This run uses the IHP SG13G2 PDK with a modified .lib file. The gates' delay, capacitance and power values were changed, so the results differ from those of the original IHP SG13G2. The other PDK files (.lef, .gds, wire RC) are unchanged.

==> config.mk <==
export PLATFORM = ihp-sg13g2
export DESIGN_NAME = uart_tx_cfg
export DESIGN_NICKNAME = d
export VERILOG_FILES = /design/src/rtl/uart_pkg.sv /design/src/rtl/uart_tx_cfg.sv
export SDC_FILE = /design/constraint.sdc
export NUM_CORES = 1
export LEC_CHECK = 0
export BUFFER_PORTS_ARGS = -buffer_cell sg13g2_buf_2
export CORE_MARGIN = 25
export CORE_UTILIZATION = 50
export DETAILED_ROUTE_END_ITERATION = 10
export GPL_TIMING_DRIVEN = 0
export LIB_FILES = /design/modified/sg13g2_stdcell_typ_1p20V_25C.lib
export PLACE_DENSITY = 0.72
export SLEW_MARGIN = 20
export SYNTH_ARGS = -nofsm -noshare
export SYNTH_HDL_FRONTEND = slang
export SYNTH_SLANG_ARGS = --single-unit
export TNS_END_PERCENT = 100
==> constraint.sdc <==
create_clock -name clk -period 3.8 [get_ports clk]
set_input_delay 0.38 -clock clk [delete_from_list [all_inputs] [get_ports clk]]
set_output_delay 0.38 -clock clk [all_outputs]
set_load 0.02 [all_outputs]
==> src/rtl/uart_pkg.sv <==
// ============================================================================
// Module  : uart_pkg
// Brief   : Shared types and constants for the UART TX/RX blocks.
// Revision: 2.0 - second-generation serial block, shared with uart_rx_cfg
// ============================================================================
`default_nettype none

package uart_pkg;

  // Frame sequencer states (BREAK only reachable when break support is built in)
  typedef enum logic [2:0] {
    IDLE   = 3'd0,
    START  = 3'd1,
    DATA   = 3'd2,
    PARITY = 3'd3,
    STOP   = 3'd4,
    BREAK  = 3'd5
  } uart_state_e;

  // parity_mode encodings; 2'b11 is reserved and behaves as no parity
  localparam logic [1:0] PAR_NONE = 2'b00;
  localparam logic [1:0] PAR_EVEN = 2'b01;
  localparam logic [1:0] PAR_ODD  = 2'b10;

endpackage

`default_nettype wire

==> src/rtl/uart_tx_cfg.sv <==
// ============================================================================
// Module  : uart_tx_cfg
// Brief   : Parametrised UART transmitter. Start bit, DATA_BITS data bits
//           LSB first, optional parity, STOP_BITS stop bits. Bit timing from
//           an external baud_tick strobe at OVERSAMPLE x baud.
//           Optional macro UART_TX_BREAK_EN adds break_req and a BREAK state.
// Revision: 2.0 - second generation TX block
// ============================================================================
`default_nettype none

module uart_tx_cfg
  import uart_pkg::*;
#(
  parameter int DATA_BITS  = 8,
  parameter int STOP_BITS  = 1,
  parameter int OVERSAMPLE = 16
) (
  input  logic                 clk,
  input  logic                 rst,
  input  logic                 baud_tick,
  input  logic                 valid_in,
  input  logic [DATA_BITS-1:0] data_in,
  input  logic [1:0]           parity_mode,
`ifdef UART_TX_BREAK_EN
  input  logic                 break_req,
`endif
  output logic                 ready_out,
  output logic                 tx,
  output logic                 busy,
  output logic                 tx_done
);

  localparam int TW = (OVERSAMPLE > 1) ? $clog2(OVERSAMPLE) : 1;
  localparam int BW = $clog2(DATA_BITS + 1);
  localparam logic [TW-1:0] TICK_LAST = TW'(OVERSAMPLE - 1);
  localparam logic [BW-1:0] BIT_LAST  = BW'(DATA_BITS - 1);
  localparam logic [1:0]    STOP_LAST = 2'(STOP_BITS - 1);

  uart_state_e          state_q, state_d;
  logic [TW-1:0]        tick_cnt_q, tick_cnt_d;
  logic [BW-1:0]        bit_cnt_q, bit_cnt_d;
  logic [1:0]           stop_cnt_q, stop_cnt_d;
  logic [DATA_BITS-1:0] shift_q, shift_d;
  logic                 par_en_q, par_en_d;
  logic                 par_bit_q, par_bit_d;
  logic                 tx_q, tx_d;
  logic                 done_q, done_d;
  logic                 w_bit_end;

`ifdef UART_TX_BREAK_EN
  // Break must cover at least DATA_BITS+3 bit periods; counted in bit units
  localparam int KW = $clog2(DATA_BITS + 3);
  localparam logic [KW-1:0] BRK_LAST = KW'(DATA_BITS + 2);
  logic [KW-1:0] brk_cnt_q, brk_cnt_d;
  logic          brk_min_q, brk_min_d;
  logic          brk_rel_q, brk_rel_d;
  logic          w_brk_min;
`endif

  // A bit period ends on the baud tick that completes OVERSAMPLE ticks
  assign w_bit_end = baud_tick && (tick_cnt_q == TICK_LAST);

  // State and datapath registers; tx idles high
  always_ff @(posedge clk or posedge rst) begin
    if (rst) begin
      state_q    <= IDLE;
      tick_cnt_q <= '0;
      bit_cnt_q  <= '0;
      stop_cnt_q <= '0;
      shift_q    <= '0;
      par_en_q   <= 1'b0;
      par_bit_q  <= 1'b0;
      tx_q       <= 1'b1;
      done_q     <= 1'b0;
`ifdef UART_TX_BREAK_EN
      brk_cnt_q  <= '0;
      brk_min_q  <= 1'b0;
      brk_rel_q  <= 1'b0;
`endif
    end else begin
      state_q    <= state_d;
      tick_cnt_q <= tick_cnt_d;
      bit_cnt_q  <= bit_cnt_d;
      stop_cnt_q <= stop_cnt_d;
      shift_q    <= shift_d;
      par_en_q   <= par_en_d;
      par_bit_q  <= par_bit_d;
      tx_q       <= tx_d;
      done_q     <= done_d;
`ifdef UART_TX_BREAK_EN
      brk_cnt_q  <= brk_cnt_d;
      brk_min_q  <= brk_min_d;
      brk_rel_q  <= brk_rel_d;
`endif
    end
  end

  // Next-state logic: capture on transfer, advance per completed bit period
  always_comb begin
    state_d    = state_q;
    tick_cnt_d = tick_cnt_q;
    bit_cnt_d  = bit_cnt_q;
    stop_cnt_d = stop_cnt_q;
    shift_d    = shift_q;
    par_en_d   = par_en_q;
    par_bit_d  = par_bit_q;
`ifdef UART_TX_BREAK_EN
    brk_cnt_d  = brk_cnt_q;
    brk_min_d  = brk_min_q;
    brk_rel_d  = brk_rel_q;
    w_brk_min  = 1'b0;
`endif
    if (state_q != IDLE && baud_tick) begin
      tick_cnt_d = (tick_cnt_q == TICK_LAST) ? '0 : tick_cnt_q + 1'b1;
    end
    case (state_q)
      IDLE: begin
        // Tick count starts fresh so each frame's bit grid begins at transfer
        tick_cnt_d = '0;
        if (valid_in) begin
          state_d    = START;
          shift_d    = data_in;
          bit_cnt_d  = '0;
          stop_cnt_d = '0;
          case (parity_mode)
            PAR_EVEN: begin par_en_d = 1'b1; par_bit_d = ^data_in;    end
            PAR_ODD:  begin par_en_d = 1'b1; par_bit_d = ~(^data_in); end
            PAR_NONE: begin par_en_d = 1'b0; par_bit_d = 1'b0;        end
            default:  begin par_en_d = 1'b0; par_bit_d = 1'b0;        end
          endcase
        end
`ifdef UART_TX_BREAK_EN
        else if (break_req) begin
          state_d   = BREAK;
          brk_cnt_d = '0;
          brk_min_d = 1'b0;
          brk_rel_d = 1'b0;
        end
`endif
      end
      START: begin
        if (w_bit_end) state_d = DATA;
      end
      DATA: begin
        if (w_bit_end) begin
          shift_d   = shift_q >> 1;
          bit_cnt_d = bit_cnt_q + 1'b1;
          if (bit_cnt_q == BIT_LAST) state_d = par_en_q ? PARITY : STOP;
        end
      end
      PARITY: begin
        if (w_bit_end) state_d = STOP;
      end
      STOP: begin
        if (w_bit_end) begin
          if (stop_cnt_q == STOP_LAST) state_d = IDLE;
          else                         stop_cnt_d = stop_cnt_q + 2'd1;
        end
      end
`ifdef UART_TX_BREAK_EN
      BREAK: begin
        if (!brk_rel_q) begin
          // Low phase: runs until the minimum length is met and break_req drops
          if (w_bit_end && brk_cnt_q != BRK_LAST) brk_cnt_d = brk_cnt_q + 1'b1;
          w_brk_min = brk_min_q || (w_bit_end && brk_cnt_q == BRK_LAST);
          if (w_brk_min && !break_req) begin
            brk_rel_d  = 1'b1;
            tick_cnt_d = '0;
          end else if (w_brk_min) begin
            brk_min_d = 1'b1;
          end
        end else if (w_bit_end) begin
          // One full high bit period after the break, then back to idle
          state_d   = IDLE;
          brk_rel_d = 1'b0;
          brk_min_d = 1'b0;
          brk_cnt_d = '0;
        end
      end
`endif
      default: state_d = IDLE;
    endcase
  end

  // Output logic: registered line level follows the upcoming state
  always_comb begin
    done_d = (state_q == STOP) && (state_d == IDLE);
    case (state_d)
      IDLE:    tx_d = 1'b1;
      START:   tx_d = 1'b0;
      DATA:    tx_d = shift_d[0];
      PARITY:  tx_d = par_bit_d;
      STOP:    tx_d = 1'b1;
`ifdef UART_TX_BREAK_EN
      BREAK:   tx_d = brk_rel_d;
`endif
      default: tx_d = 1'b1;
    endcase
  end

  assign tx        = tx_q;
  assign tx_done   = done_q;
  assign ready_out = (state_q == IDLE);
  assign busy      = ~ready_out;

endmodule

`default_nettype wire

==> ihp-sg13g2_excerpts/config.mk <==
# Excerpt of ihp-sg13g2/config.mk
# The design's config.mk overrides what is set with ?=.
export DONT_USE_CELLS += \
sg13g2_lgcp_1 \
sg13g2_sighold \
sg13g2_slgcp_1 \
sg13g2_dfrbp_2
export IO_PLACER_V ?= Metal2
export IO_PLACER_H ?= Metal3
export MIN_ROUTING_LAYER    ?= Metal2
export MAX_ROUTING_LAYER    ?= Metal5
==> ihp-sg13g2_excerpts/tech.lef <==
# Excerpt of ihp-sg13g2/lef/sg13g2_tech.lef
LAYER Metal1
  TYPE ROUTING ;
  DIRECTION HORIZONTAL ;
  PITCH 0.42 ;
  WIDTH 0.16 ;
END Metal1
LAYER Metal2
  TYPE ROUTING ;
  DIRECTION VERTICAL ;
  PITCH 0.48 ;
  WIDTH 0.20 ;
END Metal2
LAYER Metal3
  TYPE ROUTING ;
  DIRECTION HORIZONTAL ;
  PITCH 0.42 ;
  WIDTH 0.20 ;
END Metal3
LAYER Metal4
  TYPE ROUTING ;
  DIRECTION VERTICAL ;
  PITCH 0.48 ;
  WIDTH 0.20 ;
END Metal4
LAYER Metal5
  TYPE ROUTING ;
  DIRECTION HORIZONTAL ;
  PITCH 0.42 ;
  WIDTH 0.20 ;
END Metal5
# Excerpt of ihp-sg13g2/lef/sg13g2_stdcell.lef
SITE CoreSite
  CLASS CORE ;
  SIZE 0.48 BY 3.78 ;
END CoreSite
==> ihp-sg13g2_excerpts/setRC.tcl <==
# Excerpt of ihp-sg13g2/setRC.tcl
# Resistance in kohm and capacitance in pF, per um of wire. Final timing uses extracted values instead.
set_layer_rc -layer Metal2 -resistance 2.53519E-03 -capacitance 1.69121E-04
set_layer_rc -layer Metal3 -resistance 1.54329E-03 -capacitance 1.82832E-04
set_layer_rc -layer Metal4 -resistance 6.31424E-04 -capacitance 1.66454E-04
set_layer_rc -layer Metal5 -resistance 6.84051E-04 -capacitance 8.57431E-05
set_wire_rc -signal -resistance 2.07259E-03 -capacitance 1.73072E-04
set_wire_rc -clock -resistance 2.48603E-03 -capacitance 1.44812E-04
==> ihp-sg13g2_excerpts/modified/cells.lib <==
/* modified .lib (not the original values) */
/* Excerpt of the modified library that the flow read. Cells: for some kinds of gate, the type with
   the most total area after synthesis of run 1. Some cells of the worst setup path after layout of
   run 1 are included. Some of that path's arcs have their delay table, with only the index points
   near the path's slews and loads. Where several tables fit an arc's edges, the slowest sets its
   delay; tables that set no delay on this path are left out. Further tables are examples, with
   their first few index points only. Other cells, attributes and tables are omitted. */
/* /design/modified/sg13g2_stdcell_typ_1p20V_25C.lib (modified) */
library (sg13g2_stdcell_typ_1p20V_25C) {
  delay_model : table_lookup;
  capacitive_load_unit (1,pf);
  leakage_power_unit : "1pW";
  time_unit : "1ns";
  voltage_unit : "1V";
  nom_voltage : 1.2;
  power_lut_template (POWER_7x7ds1) {
    variable_1 : input_transition_time;
    variable_2 : total_output_net_capacitance;
  }
  lu_table_template (TIMING_DELAY_7x7ds1) {
    variable_1 : input_net_transition;
    variable_2 : total_output_net_capacitance;
  }
  power_lut_template (passive_POWER_7x1ds1) {
    variable_1 : input_transition_time;
  }
  cell (sg13g2_a22oi_1) {
    area : 10.8486;
    cell_leakage_power : 259.678;
    pin (Y) {
      direction : "output";
      function : "!((A1*A2)+(B1*B2))";
      max_capacitance : 0.3;
      timing () {
        related_pin : "A2";
        timing_sense : negative_unate;
        timing_type : combinational;
        when : "(A1 * B1)";
        cell_fall (TIMING_DELAY_7x7ds1) {
          index_1 ("0.0966, 0.174");
          index_2 ("0.001, 0.0234");
          values ( \
            "0.1045, 0.24031", \
            "0.131815, 0.283748" \
          );
        }
      }
    }
    pin (A1) {
      direction : "input";
      capacitance : 0.0036933;
    }
    pin (A2) {
      direction : "input";
      capacitance : 0.00368387;
    }
    pin (B1) {
      direction : "input";
      capacitance : 0.00361507;
    }
    pin (B2) {
      direction : "input";
      capacitance : 0.00358831;
    }
  }
  cell (sg13g2_and2_1) {
    area : 9.072;
    cell_leakage_power : 172.013;
    pin (X) {
      direction : "output";
      function : "(A*B)";
      max_capacitance : 0.3;
      timing () {
        related_pin : "B";
        timing_sense : positive_unate;
        timing_type : combinational;
        cell_rise (TIMING_DELAY_7x7ds1) {
          index_1 ("0.0966, 0.174, 0.3294");
          index_2 ("0.001, 0.0234");
          values ( \
            "0.159798, 0.26912", \
            "0.19289, 0.304093", \
            "0.240624, 0.35579" \
          );
        }
      }
    }
    pin (A) {
      direction : "input";
      capacitance : 0.0029748;
    }
    pin (B) {
      direction : "input";
      capacitance : 0.00296726;
    }
  }
  cell (sg13g2_buf_1) {
    area : 7.2576;
    cell_leakage_power : 158.856;
    pin (X) {
      direction : "output";
      function : "A";
      max_capacitance : 0.3;
      timing () {
        related_pin : "A";
        timing_sense : positive_unate;
        timing_type : combinational;
        cell_rise (TIMING_DELAY_7x7ds1) {
          index_1 ("0.0186, 0.0966, 0.174, 0.3294");
          index_2 ("0.001, 0.0234, 0.039, 0.0648");
          values ( \
            "0.0402577, 0.0934052, 0.128702, 0.186963", \
            "0.0672092, 0.120875, 0.156229, 0.214399", \
            "0.0840683, 0.138331, 0.173618, 0.231886", \
            "0.107655, 0.16419, 0.199411, 0.257416" \
          );
        }
      }
    }
    pin (A) {
      direction : "input";
      capacitance : 0.00339508;
    }
  }
  cell (sg13g2_dfrbpq_1) {
    area : 48.9888;
    cell_leakage_power : 612.619;
    pin (Q) {
      direction : "output";
      function : "IQ";
      max_capacitance : 0.3;
      timing () {
        related_pin : "CLK";
        timing_sense : non_unate;
        timing_type : rising_edge;
        cell_fall (TIMING_DELAY_7x7ds1) {
          index_1 ("0.0186, 0.0966");
          index_2 ("0.001, 0.0234, 0.039");
          values ( \
            "0.180513, 0.244668, 0.285165", \
            "0.224516, 0.288818, 0.329476" \
          );
        }
      }
    }
    pin (CLK) {
      direction : "input";
      capacitance : 0.00310204;
      internal_power () {
        rise_power (passive_POWER_7x1ds1) {
          index_1 ("0.0186, 0.0966");
          values ( \
            "0.00541293, 0.00522364" \
          );
        }
      }
    }
    pin (D) {
      direction : "input";
      capacitance : 0.00158997;
    }
    pin (RESET_B) {
      direction : "input";
      capacitance : 0.00569706;
    }
    ff (IQ,IQN) {
      clear : "RESET_B'";
      clocked_on : "CLK";
      next_state : "D";
    }
  }
  cell (sg13g2_inv_1) {
    area : 5.4432;
    cell_leakage_power : 88.2045;
    pin (Y) {
      direction : "output";
      function : "!(A)";
      max_capacitance : 0.3;
      timing () {
        related_pin : "A";
        timing_sense : negative_unate;
        timing_type : combinational;
        cell_rise (TIMING_DELAY_7x7ds1) {
          index_1 ("0.0186, 0.0966, 0.174");
          index_2 ("0.001, 0.0234, 0.039");
          values ( \
            "0.0261172, 0.107819, 0.162734", \
            "0.0505884, 0.161771, 0.218874", \
            "0.0628133, 0.204508, 0.268271" \
          );
        }
      }
    }
    pin (A) {
      direction : "input";
      capacitance : 0.0031542;
    }
  }
  cell (sg13g2_mux2_1) {
    area : 18.144;
    cell_leakage_power : 401.533;
    pin (X) {
      direction : "output";
      function : "(!S*A0)+(S*A1)";
      max_capacitance : 0.3;
      timing () {
        related_pin : "A0";
        timing_sense : positive_unate;
        timing_type : combinational;
        cell_rise (TIMING_DELAY_7x7ds1) {
          index_1 ("0.0186, 0.0966");
          index_2 ("0.001, 0.0234");
          values ( \
            "0.0723191, 0.136964", \
            "0.104828, 0.169777" \
          );
        }
      }
    }
    pin (A0) {
      direction : "input";
      capacitance : 0.00336447;
    }
    pin (A1) {
      direction : "input";
      capacitance : 0.00349038;
    }
    pin (S) {
      direction : "input";
      capacitance : 0.00611088;
    }
  }
  cell (sg13g2_nand2_1) {
    area : 7.2576;
    cell_leakage_power : 110.494;
    pin (Y) {
      direction : "output";
      function : "!(A*B)";
      max_capacitance : 0.3;
      timing () {
        related_pin : "A";
        timing_sense : negative_unate;
        timing_type : combinational;
        cell_rise (TIMING_DELAY_7x7ds1) {
          index_1 ("0.0966, 0.174");
          index_2 ("0.001, 0.0234, 0.039");
          values ( \
            "0.0576914, 0.170957, 0.230064", \
            "0.0715167, 0.215567, 0.281733" \
          );
        }
      }
      internal_power () {
        related_pin : "B";
        rise_power (POWER_7x7ds1) {
          index_1 ("0.0186, 0.0966");
          index_2 ("0.001, 0.0234, 0.039");
          values ( \
            "0.00157288, 0.00169185, 0.00167195", \
            "0.00144987, 0.00158208, 0.00158627" \
          );
        }
      }
    }
    pin (A) {
      direction : "input";
      capacitance : 0.00352083;
    }
    pin (B) {
      direction : "input";
      capacitance : 0.00363331;
    }
  }
  cell (sg13g2_nor2_1) {
    area : 7.2576;
    cell_leakage_power : 127.702;
    pin (Y) {
      direction : "output";
      function : "!(A+B)";
      max_capacitance : 0.3;
    }
    pin (A) {
      direction : "input";
      capacitance : 0.0044698;
    }
    pin (B) {
      direction : "input";
      capacitance : 0.00429102;
    }
  }
  cell (sg13g2_nor3_2) {
    area : 16.3296;
    pin (Y) {
      direction : "output";
      function : "!(A+B+C)";
      max_capacitance : 0.6;
      timing () {
        related_pin : "A";
        timing_sense : negative_unate;
        timing_type : combinational;
        cell_rise (TIMING_DELAY_7x7ds1) {
          index_1 ("0.0966, 0.174");
          index_2 ("0.001, 0.0468, 0.078");
          values ( \
            "0.0967882, 0.307908, 0.448478", \
            "0.111971, 0.33008, 0.47069" \
          );
        }
      }
    }
    pin (A) {
      direction : "input";
      capacitance : 0.00846674;
    }
    pin (B) {
      direction : "input";
      capacitance : 0.00845515;
    }
    pin (C) {
      direction : "input";
      capacitance : 0.00819062;
    }
  }
  cell (sg13g2_o21ai_1) {
    area : 9.072;
    cell_leakage_power : 258.346;
    pin (Y) {
      direction : "output";
      function : "!((A1+A2)*B1)";
      max_capacitance : 0.3;
      timing () {
        related_pin : "A1";
        timing_sense : negative_unate;
        timing_type : combinational;
        cell_rise (TIMING_DELAY_7x7ds1) {
          index_1 ("0.0186, 0.0966, 0.174");
          index_2 ("0.001, 0.0234");
          values ( \
            "0.0888992, 0.297424", \
            "0.126813, 0.340523", \
            "0.151466, 0.377407" \
          );
        }
      }
    }
    pin (A1) {
      direction : "input";
      capacitance : 0.00421444;
    }
    pin (A2) {
      direction : "input";
      capacitance : 0.00417575;
    }
    pin (B1) {
      direction : "input";
      capacitance : 0.00401204;
    }
  }
  cell (sg13g2_or3_1) {
    area : 12.7008;
    cell_leakage_power : 167.035;
    pin (X) {
      direction : "output";
      function : "(A+B+C)";
      max_capacitance : 0.3;
      timing () {
        related_pin : "A";
        timing_sense : positive_unate;
        timing_type : combinational;
        cell_rise (TIMING_DELAY_7x7ds1) {
          index_1 ("0.0186, 0.0966, 0.174");
          index_2 ("0.001, 0.0234");
          values ( \
            "0.0806955, 0.165246", \
            "0.131802, 0.216846", \
            "0.166549, 0.252958" \
          );
        }
      }
    }
    pin (A) {
      direction : "input";
      capacitance : 0.00300931;
    }
    pin (B) {
      direction : "input";
      capacitance : 0.00293205;
    }
    pin (C) {
      direction : "input";
      capacitance : 0.00278757;
    }
  }
  cell (sg13g2_xnor2_1) {
    area : 14.5152;
    cell_leakage_power : 264.883;
    pin (Y) {
      direction : "output";
      function : "!(A^B)";
      max_capacitance : 0.3;
      timing () {
        related_pin : "A";
        timing_sense : non_unate;
        timing_type : combinational;
        cell_rise (TIMING_DELAY_7x7ds1) {
          index_1 ("0.0186, 0.0966");
          index_2 ("0.001, 0.0234, 0.039");
          values ( \
            "0.0707149, 0.24234, 0.359251", \
            "0.106519, 0.284158, 0.401543" \
          );
        }
      }
      internal_power () {
        related_pin : "B";
        rise_power (POWER_7x7ds1) {
          index_1 ("0.0186, 0.0966");
          index_2 ("0.001, 0.0234, 0.039");
          values ( \
            "0.00723874, 0.00720866, 0.00704443", \
            "0.0069319, 0.00707536, 0.0070405" \
          );
        }
      }
    }
    pin (A) {
      direction : "input";
      capacitance : 0.00579044;
    }
    pin (B) {
      direction : "input";
      capacitance : 0.00524096;
    }
  }
}
(results with the modified .lib)
## Word level (Yosys, flattened, before mapping)

Cells that the tools add are included.

- Flip-flop bits (word level): 25
- Input bits: 14
- Output and inout port bits: 4
- Logic and storage cells: 72

- Add/sub/neg operators: 3
- Equality and inequality tests: 15
- Multiplexer cells: 27
- Bitwise logic cells: 2
- Reduce and logical (&&, ||, !) cells: 15

Operator list:

| cell | count |
|---|---|
| 3-bit two-way mux | 8 |
| 4-bit two-way mux | 5 |
| 8-bit two-way mux | 2 |
| 8-bit case mux with 2 select lines | 1 |
| 3-bit case mux with 5 select lines | 1 |
| 3-bit by 2-bit == test with 1-bit output (second input constant) | 4 |
| 4-bit by 1-bit adder with 4-bit output (second input constant) | 2 |
| 2-bit != test (second input constant) | 4 |
| 4-bit case mux with 2 select lines | 1 |
| 8-bit XOR reduction | 1 |
| 3-bit by 1-bit == test with 1-bit output (second input constant) | 2 |
| 3-bit zero test | 2 |
| 2-bit two-way mux | 3 |
| 2-bit nonzero test | 3 |
| 4-bit by 3-bit == test with 1-bit output (second input constant) | 1 |
| 4-bit == test (second input constant) | 1 |
| 2-bit case mux with 2 select lines | 1 |
| 4-bit AND reduction | 1 |
| 3-bit == test (second input constant) | 1 |
| 1-bit logical AND | 3 |
| 1-bit two-way mux | 3 |
| 1-bit case mux with 3 select lines | 1 |
| 3-bit AND reduction | 1 |
| 3-bit nonzero test | 1 |
| other kinds (8) | 9 |

## Logic depth before layout (Yosys ltp)

Gate-level depths: netlist of run 1.

- Depth in word-level cells: 6
- Mapped depth: 7
- Depth with buffers taken out: 5

## Least setup slack after synthesis of run 1

OpenSTA, ideal clock, no wires.

- Kind: input port to flip-flop
- Start point: in baud_tick
- End point: reg tx_q, in the netlist tx
- Library setup time: 155 ps
- Data arrival time: 1528 ps
- Required time: 3645 ps
- Slack: 2117 ps
- Stages on the path: 5
- Path buffers: 0
- Cells stage by stage: nand4_1 > nor4_2 > a22oi_1 > nand3b_1 > a22oi_1

- Cells in the longest elaborated chain, start to end: 5
- Elaborated cells on any way between the ends: 12
- Those cells by class: 3 x eq/ne; 8 x mux; 1 x reduce/logical

Ends and longest elaborated chain:

| what | RTL line | RTL |
|---|---|---|
| start: declaration | uart_tx_cfg.sv:20 | `input logic baud_tick,` |
| 1-bit logical AND * | uart_tx_cfg.sv:61 | `assign w_bit_end = baud_tick && (tick_cnt_q == TICK_LAST);` |
| 3-bit two-way mux, on equally long branches | - |  |
| 3-bit case mux with 5 select lines | uart_tx_cfg.sv:116 | `case (state_q)` |
| 3-bit by 2-bit == test with 1-bit output / 3-bit by 1-bit == test with 1-bit output (equally long branches) | uart_tx_cfg.sv:188 | `case (state_d)` |
| 1-bit case mux with 3 select lines * | uart_tx_cfg.sv:188 |  |
| end signal: assignment | uart_tx_cfg.sv:88 | `tx_q <= tx_d;` |
| end: declaration | uart_tx_cfg.sv:46 | `logic tx_q, tx_d;` |

Every way passes the cells marked *; elsewhere a longest branch is shown, timed or not. The select of a mux whose other input is x is not followed.
A chain may end at the register's enable or synchronous reset.

## Worst setup path after layout of run 1

- Start point: reg state_q[0]
- End point: reg shift_q[4]

- Cells in the longest elaborated chain, start to end: 3
- Elaborated cells on any way between the ends: 7
- Those cells by class: 3 x eq/ne; 1 x mux; 3 x reduce/logical

Ends and longest elaborated chain:

| what | RTL line | RTL |
|---|---|---|
| start: declaration | uart_tx_cfg.sv:39 | `uart_state_e state_q, state_d;` |
| start signal: assignment | uart_tx_cfg.sv:81 | `state_q <= state_d;` |
| 3-bit by 2-bit == test with 1-bit output / 3-bit zero test (equally long branches) | uart_tx_cfg.sv:116 |  |
| 2-bit != test (no source line) / 2-bit nonzero test (equally long branches) | - |  |
| 3-bit AND reduction (no source line) | - |  |
| end signal: assignment | uart_tx_cfg.sv:85 | `shift_q <= shift_d;` |
| end: declaration | uart_tx_cfg.sv:43 | `logic [DATA_BITS-1:0] shift_q, shift_d;` |

Several ways; a longest one is shown, not always the timed one.

## Cells and area after synthesis of run 1, for the excerpt's cell types

Cells by type:

| cell type | count | area (sq um) |
|---|---|---|
| dfrbpq_1 | 25 | 1224.7 |
| nand2_1 | 25 | 181.4 |
| xnor2_1 | 9 | 130.6 |
| a22oi_1 | 10 | 108.5 |
| nor2_1 | 11 | 79.8 |
| o21ai_1 | 7 | 63.5 |
| inv_1 | 10 | 54.4 |
| mux2_1 | 2 | 36.3 |
| and2_1 | 3 | 27.2 |
| or3_1 | 2 | 25.4 |
| buf_1 | 3 | 21.8 |
| nor3_2 | 1 | 16.3 |
| other types (15) | 35 | 384.7 |
| total | 143 | 2354.7 |

## Slew, load and delay along the final worst setup path of run 1

With extracted wires. A load is pins plus wire; the timer also models wire resistance, so a delay can differ from the table's value at that load.

- Kind: flip-flop to flip-flop
- Clock arrival at the launching flip-flop: 0.1692 ns

Arc by arc:

| cell type | timing arc | edge in and out | input wire delay (ns) | input transition (ns) | output load (pF) | cell delay (ns) |
|---|---|---|---|---|---|---|
| dfrbpq_1 | CLK->Q | rise->fall | 0.0000 | 0.0581 | 0.0039 | 0.2111 |
| buf_1 | A->X | fall->fall | 0.0000 | 0.0260 | 0.0160 | 0.0750 |
| buf_1 | A->X | fall->fall | 0.0002 | 0.0468 | 0.0473 | 0.1402 |
| nor3_2 | A->Y | fall->rise | 0.0009 | 0.1222 | 0.0407 | 0.2863 |
| and2_1 | B->X | rise->rise | 0.0004 | 0.2912 | 0.0037 | 0.2425 |
| buf_1 | A->X | rise->rise | 0.0000 | 0.0558 | 0.0499 | 0.1655 |
| buf_1 | A->X | rise->rise | 0.0016 | 0.1685 | 0.0175 | 0.1227 |
| buf_1 | A->X | rise->rise | 0.0001 | 0.0658 | 0.0456 | 0.1598 |
| a22oi_1 | A2->Y | rise->fall | 0.0007 | 0.1545 | 0.0065 | 0.1611 |
| nand2_1 | A->Y | fall->rise | 0.0001 | 0.1014 | 0.0031 | 0.0692 |

- Data arrival time: 1.8067 ns
- Required time: 3.8344 ns
- Slack: 2.0277 ns

(results with the modified .lib)
==> summary.txt, run 1 <==
Outcome
  – Status: finished, final reports clean

Clocking
  – Clock buffer count from CTS: 5
  – Worst-path clk slew: 60 ps
  – H-tree Lvls: 2
  – Worst skew pair latency: 180 ps
  – CTS tree: done
  – CTS Sinks: 25
  – # resized after CTS: 0
  – Root buf cell: buf_2
  – Post-CTS Repair Setup Buffers: 0
  – Clk buf depth: 2
  – Post-CTS Hold Fix Bufs: 0

GRT
  – Pin count of the biggest net entering global routing: 9
  – First-pass GRT wire length: 6.724 mm
  – GRT Total Usage: 4.313%
  – Vias in the first global route: 1103
  – Total congestion overflow: 0
  – Initial antenna violation count: 0

Timing
  – Hold WS: 382.1 ps
  – Tmin final: 1772 ps
  – Total negative slack: 0 ps
  – Fmax: 564.2 MHz
  – Pins over their fanout limit: 0
  – Post-route clock period utilization: 46.64%
  – Fin. max-slew vios: 0
  – Setup-failing EPs final: 0
  – Clock skew: 6.180 ps
  – RSZ-0062 raised after global routing: no
  – Final Hold Viols: 0
  – Relative slew slack: 82.02%
  – Slew at the pin with the worst max-slew slack: 450.9 ps

Yosys
  – Syn Area/Cell: 16.47 um2
  – Count of cell types in the netlist: 27
  – Syn_nets: 157
  – Top-area cell type share of the netlist area: 52.01%
  – Synth top cells by count: dfrbpq_1, nand2_1, nor2_1, a22oi_1, inv_1
  – FF+latch count, synth: 25
  – Post-synthesis sequential area ratio: 52.01%
  – Cell Area, Synth: 2355 um2
  – Yosys top cell by area: dfrbpq_1
  – Syn. warnings: 1
  – Post-Syn Instances: 143
  – Synth top area cells: dfrbpq_1, nand2_1, xnor2_1
  – Main synth FF type: dfrbpq_1

Pwr
  – Power per Cell Area: 187.5 nW/um2
  – Leak Pwr: 175.9 nW
  – Total power: 0.0004954 W
  – Worst vdd ir: 1123 uV

Final layout
  – N_diodes: 0
  – Area grow syn2layout: 12.17%
  – Share of cells above drive strength 1: 14.69%
  – # nets final: 190

Die
  – CORE AREA: 4380 um2
  – DIE WIDTH: 118.6 um
  – Tapcells: 0
  – Num ports: 18
  – Rows: 17
  – Die Ht: 118.6 um
  – Die area: 14070 um2
  – Starting Density: 53.77%

Routing
  – Post-Route WL: 4.078 mm
  – DR DRC count: 0
  – Via density: 6.266
  – DR iter-0 viols: 49
  – Avg WL per Cell: 23.04 um
  – Antenna-violating nets left: 0
  – Total iterations of the first detailed-routing run: 4
  – DR vias: 1109

Setup path
  – Reg2Reg Launch Point: state_q[0]
  – Kind of critical path: register to register
  – Critical Path End Type: register
  – Setup crit start: state_q[0]
  – Worst Path Required: 3830 ps
  – Setup crit start kind: register
  – Worst Path Arrival: 1810 ps
  – Crit path max fanout: 8

Placement
  – IO buf count: 17
  – Detailed placement HPWL: 3.245 mm
  – Gpl congestion: 0.4750

Hold path
  – Hold crit path type: register to register
  – Hold wc startpoint: shift_q[1]

Flow run
  – Max Cap Viol: 0
worst paths after layout:
kind / to / slack [ps] / depth (start not counted)
hold / removal: shift_q[1] / 380 / 2
setup / recovery: shift_q[4] / 2030 / 9
hold reg to reg: shift_q[1] / 380 / 2
min in group asynchronous: tx / 590 / 3
max in group asynchronous: state_q[2] / 2950 / 4
setup reg to reg: shift_q[4] / 2030 / 9
worst max-delay path, cell delays in order, from the launching register on:
cell      delay [ps]
dfrbpq_1         210
buf_1             80
buf_1            140
nor3_2           290
and2_1           240
buf_1            170
buf_1            120
buf_1            160
a22oi_1          160
nand2_1           70
per-layer routing:
layer	wire (um)	up-vias	track usage [%]
Metal5	0	-	0
Metal4	98	0	0
Metal3	1703	23	6.452
Metal2	2276	512	11.39
Metal1	-	574	-
through the flow:
stage          util [%]  instance area (um2)  worst slack (ps)  instances
4_1_cts           60.31                 2642              2014        177
6_report          60.31                 2642              2028        177
2_1_floorplan         -                 2355              2117        143
5_1_grt           60.31                 2642              1838        177
3_5_place_dp      58.78                 2575              1894        169
3_3_place_gp      57.29                 2509              1739        160
state kept, by name, indices dropped and copies added (netlist names):
signal	count
bit_cnt_q	4
par_bit_q	1
par_en_q	1
shift_q	8
state_q	3
stop_cnt_q	2
tick_cnt_q	4
tx	1
tx_done	1
power by group:
part           total (W)  switching [W]  internal (W)
Combinational   0.000139      0.0000894     0.0000496
Clock          0.0000857      0.0000604     0.0000252
Sequential      0.000271      0.0000424      0.000228
Total           0.000495       0.000192      0.000303
cell families after synthesis:
family	count (synthesis)	synth area share (%)
xor gates and xnor gates	12	7.397
buffers and inverters	13	3.236
and+or+nand+nor	66	24.97
muxes	2	1.541
AOI/OAI and AO/OA	25	10.85
DFF	25	52.01
final cells by class:
| type | instances | area [um2] |
|---|---|---|
| Fill cell | 241 | 1738 |
| Clock buffer | 8 | 67.13 |
| Sequential cell | 25 | 1225 |
| Timing Repair Buffer | 26 | 219.5 |
| Buffer | 3 | 21.77 |
| Inverter | 10 | 54.43 |
| Multi-Input combinational cell | 105 | 1054 |
cells in the final DEF (no fill, tap or decap), types with 3 or more instances in the layout:
cell / count
nand2_1: 25
dfrbpq_1: 25
buf_2: 22
buf_1: 15
nor2_1: 11
inv_1: 10
a22oi_1: 10
xnor2_1: 9
o21ai_1: 7
a21oi_1: 6
nand2b_1: 5
nand3_1: 4
and2_1: 3
nor3_1: 3
xor2_1: 3
Note: power is estimated with default switching activity, not from simulation.
==> inputs of run 2 (changes only) <==
clock period = 1.65 ns   (was 3.8 ns; I/O delays follow)
(results with the modified .lib)
==> summary.txt, run 2 (synthesis results as in run 1) <==
GRT
  – GRT Total Usage: 4.356%
  – Initial antenna violation count: 0
  – Total congestion overflow: 0
  – Vias in the first global route: 1132
  – First-pass GRT wire length: 6.825 mm
  – Pin count of the biggest net entering global routing: 9

Hold path
  – Worst Hold End: shift_q[7]
  – Hold path depth: 3
  – Hold crit path type: input port to register
  – Hold wc startpoint: data_in[7]

Timing
  – RSZ-0062 raised after global routing: no
  – Total negative slack: 0 ps
  – Fin. max-slew vios: 0
  – Pins over their fanout limit: 0
  – Post-route clock period utilization: 93.26%
  – Relative slew slack: 90.69%
  – Clock skew: 7.156 ps
  – Slew at the pin with the worst max-slew slack: 233.5 ps
  – Setup WS post-layout: 111.2 ps
  – Tmin final: 1539 ps
  – Setup-failing EPs final: 0
  – Final Hold Viols: 0
  – Fmax: 649.8 MHz

Routing
  – DR iter-0 viols: 74
  – Post-Route WL: 4.187 mm
  – DR vias: 1122
  – DR DRC count: 0
  – Antenna-violating nets left: 0
  – Avg WL per Cell: 23.01 um
  – Via density: 6.165
  – Total iterations of the first detailed-routing run: 4

Clocking
  – CTS Sinks: 25
  – Worst skew pair latency: 180 ps
  – CTS tree: done
  – Worst-path clk slew: 70 ps
  – Post-CTS Hold Fix Bufs: 0
  – Clk buf depth: 2
  – Clock buffer count from CTS: 5
  – Root buf cell: buf_2
  – H-tree Lvls: 2

Setup path
  – Worst R2R Path Depth: 5
  – Kind of critical path: register to register
  – Setup slack, reg-to-reg: 110 ps
  – Worst Path Required: 1680 ps
  – Critical Path End Type: register
  – Crit-path cells: and4_2, nand2_2, a221oi_1, nand3b_1, a22oi_1
  – Reg2Reg Launch Point: tick_cnt_q[2]
  – Crit path max-delay cell type: and4_2
  – RR Endpoint: tx
  – Worst Path Arrival: 1570 ps
  – Crit path max fanout: 5
  – Setup crit start kind: register
  – Crit-path max cell delay: 390 ps

Final layout
  – Share of cells above drive strength 1: 18.68%
  – Max reg flops: 8
  – Top Registers: shift_q x8, bit_cnt_q x4, tick_cnt_q x4
  – # nets final: 195
  – Register name with the most flops: shift_q
  – Most common cell after layout, fill and taps aside: buf_2
  – N_diodes: 0
  – Most frequent cells in the layout: buf_2, dfrbpq_1, nand2_1
  – Area grow syn2layout: 14.64%

Pwr
  – Power per Cell Area: 427.5 nW/um2
  – Worst vdd ir: 2600 uV
  – Leak Pwr: 171.1 nW

Die
  – Tapcells: 0
  – Rows: 17
  – CORE AREA: 4380 um2
  – Die area: 14070 um2
  – Die Ht: 118.6 um
  – Num ports: 18
  – DIE WIDTH: 118.6 um
  – Starting Density: 53.77%

Outcome
  – Status: finished, final reports clean

Flow run
  – Max Cap Viol: 0

Placement
  – Worst slack at placement: -112.5 ps
  – IO buf count: 17
  – Gpl congestion: 0.4750
  – Detailed placement HPWL: 3.245 mm
-- run 2: stage by stage --
step	hold slack, ps	cells	instance area [um2]	total power, W	util [%]
after floorplan	297.3	143	2355	0.0008476	-
after global placement	356.0	160	2509	0.0009246	57.29
after detailed placement	364.6	169	2575	0.0009507	58.78
after CTS	183.9	180	2669	0.001153	60.94
after global routing	193.0	182	2700	0.001240	61.64
final	191.6	182	2700	0.001154	61.64
-- run 2: timing repair --
item / in CTS / in global routing
pin swaps: 2 / 2
endpoints found under the setup margin: 12 / 11
resized for setup: 1 / 5
setup buffers: 3 / 2
-- run 2: critical path: cells and delay by family (launching register included) --
kind            cells  cell delay (ps)
flops               1              270
simple gates        3              740
compound gates      2              370
-- run 2: how the worst max path moves through the flow --
stage	start	end	slack, ps
global route	tick_cnt_q[1]	tx	5
detailed placement	state_q[0]	shift_q[4]	-110
floorplan	state_q[0]	tx	90
finish	tick_cnt_q[2]	tx	110
global placement	tick_cnt_q[0]	tx	-210
CTS	state_q[2]	tx	10
-- run 2: metal layers --
| layer | vias up | global-route usage (%) | routed length [um] |
|---|---|---|---|
| Metal1 | 584 | - | - |
| Metal2 | 513 | 11.46 | 2314 |
| Metal3 | 25 | 6.554 | 1740 |
| Metal4 | 0 | 0 | 131 |
| Metal5 | - | 0 | 0 |
-- run 2: cell type report --
class	instances	area, um2
multi-input combinational	105	1069
fill	242	1680
timing repair buffer	31	263.1
clock buffer	8	67.13
buffer	3	21.77
sequential	25	1225
inverter	10	54.43
-- run 2: where the power goes --
| part | switching (W) | internal [W] |
|---|---|---|
| Clock | 0.000140 | 0.0000579 |
| Combinational | 0.000212 | 0.000118 |
| Sequential | 0.000101 | 0.000526 |
==> inputs of run 3 (changes only) <==
ABC_AREA = 1   (was unset)
(results with the modified .lib)
==> summary.txt, run 3 <==
Outcome
  – Status: finished, final reports clean

Pwr
  – Leak Pwr: 188.8 nW
  – Power per Cell Area: 410.5 nW/um2
  – Worst vdd ir: 1882 uV

Yosys
  – FF+latch count, synth: 25
  – Post-Syn Instances: 166
  – Most frequent cell after synthesis: nor2_1
  – Synth top area cells: dfrbpq_1, nor2_1, inv_1
  – Synth top cells by count: nor2_1, inv_1, dfrbpq_1, nand2_1, nor3_1
  – Post-synthesis sequential area ratio: 50.23%
  – Syn Area/Cell: 14.69 um2
  – Syn_nets: 180
  – Top-area cell type share of the netlist area: 50.23%
  – Count of cell types in the netlist: 24
  – Syn. warnings: 1
  – Yosys top cell by area: dfrbpq_1
  – Main synth FF type: dfrbpq_1
  – Cell Area, Synth: 2439 um2

Setup path
  – Crit-path max cell delay: 270 ps
  – Worst Path Required: 1700 ps
  – Buffers & Inverters on Critical Path: 2
  – Cell mode on critical path: nand2_2
  – Crit path max-delay cell type: dfrbpq_1
  – Kind of critical path: register to register
  – Critical Path End Type: register
  – Crit-path cells: inv_2, nand2_2, nor2_2, nand2_2, buf_1, nor3_1, nor2b_1, nand2_2, nand2_1, nor3_1, nor2b_1
  – Crit path max fanout: 3
  – Critical path's top delay family: simple AND/OR/NAND/NOR gates
  – Worst Path Arrival: 1590 ps
  – Setup crit start kind: register

Die
  – Die Ht: 119.8 um
  – Rows: 18
  – Die area: 14360 um2
  – Tapcells: 0
  – DIE WIDTH: 119.8 um
  – Starting Density: 51.85%
  – Num ports: 18
  – CORE AREA: 4703 um2

Routing
  – Post-Route WL: 4.301 mm
  – DR iter-0 viols: 104
  – Avg WL per Cell: 20.78 um
  – Total iterations of the first detailed-routing run: 4
  – Antenna-violating nets left: 0
  – Via density: 5.483
  – DR vias: 1135
  – DR DRC count: 0

Clocking
  – Worst-path clk slew: 60 ps
  – CTS tree: done
  – CTS Sinks: 25
  – Clock buffer count from CTS: 5
  – Worst skew pair latency: 180 ps
  – H-tree Lvls: 2
  – Root buf cell: buf_2
  – Post-CTS Hold Fix Bufs: 0
  – Clk buf depth: 2

Timing
  – Clock skew: 7.955 ps
  – RSZ-0062 raised after global routing: no
  – Fmax: 646.9 MHz
  – Tmin final: 1546 ps
  – Slew at the pin with the worst max-slew slack: 208.9 ps
  – Setup-failing EPs final: 0
  – Post-route clock period utilization: 93.68%
  – Total negative slack: 0 ps
  – Hold WS: 195.6 ps
  – Relative slew slack: 91.67%
  – Pins over their fanout limit: 0
  – Fin. max-slew vios: 0
  – Final Hold Viols: 0

Placement
  – Detailed placement HPWL: 3.210 mm
  – Gpl congestion: 0.4868
  – DP Cell Count: 189
  – IO buf count: 17
  – DP Area: 2636 um2

Final layout
  – Register name with the most flops: shift_q
  – Share of cells above drive strength 1: 20.29%
  – Fin util: 59.49%
  – Final Cell Area: 2798 um2
  – N_diodes: 0
  – Max reg flops: 8
  – Area grow syn2layout: 14.73%
  – # nets final: 220
  – Most frequent cells in the layout: nor2_1, inv_1, dfrbpq_1, buf_2, buf_1
  – Top Registers: shift_q x8, bit_cnt_q x4, tick_cnt_q x4
  – Final non-filler cell total: 207
  – Most common cell after layout, fill and taps aside: nor2_1

GRT
  – Total congestion overflow: 0
  – Initial antenna violation count: 0
  – Vias in the first global route: 1165
  – First-pass GRT wire length: 7.113 mm
  – GRT Total Usage: 4.513%
  – Pin count of the biggest net entering global routing: 9

Hold path
  – Hold crit path type: input port to register

Flow run
  – Max Cap Viol: 0
run 3: repair_timing:
action | CTS | global route
pin swaps | 2 | 2
setup buffers | 5 | 5
cloned | 0 | 0
endpoints found under the setup margin | 11 | 11
resized for setup | 1 | 5
run 3: layout make-up:
class,count,area (um2)
Inverter,29,161.5
Clock buffer,8,67.13
Timing Repair Buffer,33,274.0
Sequential cell,25,1227
Buffer,1,7.258
Fill cell,273,1905
Multi-Input combinational cell,111,1061
run 3: cell families after synthesis:
logic type,after synthesis,share of synthesized area [%]
XOR/XNOR,10,5.953
AO/OA/AOI/OAI,22,8.995
AND/OR/NAND/NOR,78,27.23
multiplexers,1,0.7441
flip-flops,25,50.23
buffers and inverters,30,6.846
run 3: tightest hold or removal path, cell delays in order:
cell    delay (ps)
buf_2           50
nor2_1          60
nor3_1          50
run 3: per-layer routing:
| metal | vias to the layer above | wire, um | track usage, % | share of wire (%) |
|---|---|---|---|---|
| Metal3 | 26 | 1643 | 6.409 | 38 |
| Metal1 | 626 | - | - | - |
| Metal5 | - | 0 | 0 | 0 |
| Metal2 | 483 | 2537 | 12.28 | 59 |
| Metal4 | 0 | 120 | 0.09954 | 2.8 |
run 3: final timing paths:
kind,start,to,slack [ps],cells past startpoint
setup / recovery,state_q[2],tx,100,11
hold / removal,baud_tick,tick_cnt_q[0],200,3
max in group asynchronous,rst,shift_q[0],1020,4
min in group asynchronous,rst,tick_cnt_q[2],360,3
setup reg to reg,state_q[2],tx,100,11
hold reg to reg,par_en_q,par_en_q,380,2
run 3: stage by stage:
step,total power [W],setup WS [ps]
after global routing,0.001246,1.778
after floorplan,0.0008129,126.5
final,0.001149,104.3
after detailed placement,0.0009245,-229.2
after CTS,0.001139,4.418
after global placement,0.0009009,-125.8
run 3: report_power, final:
group	switching (W)	internal, W
clock	0.000145	0.0000580
sequential	0.0000631	0.000508
combinational	0.000258	0.000116
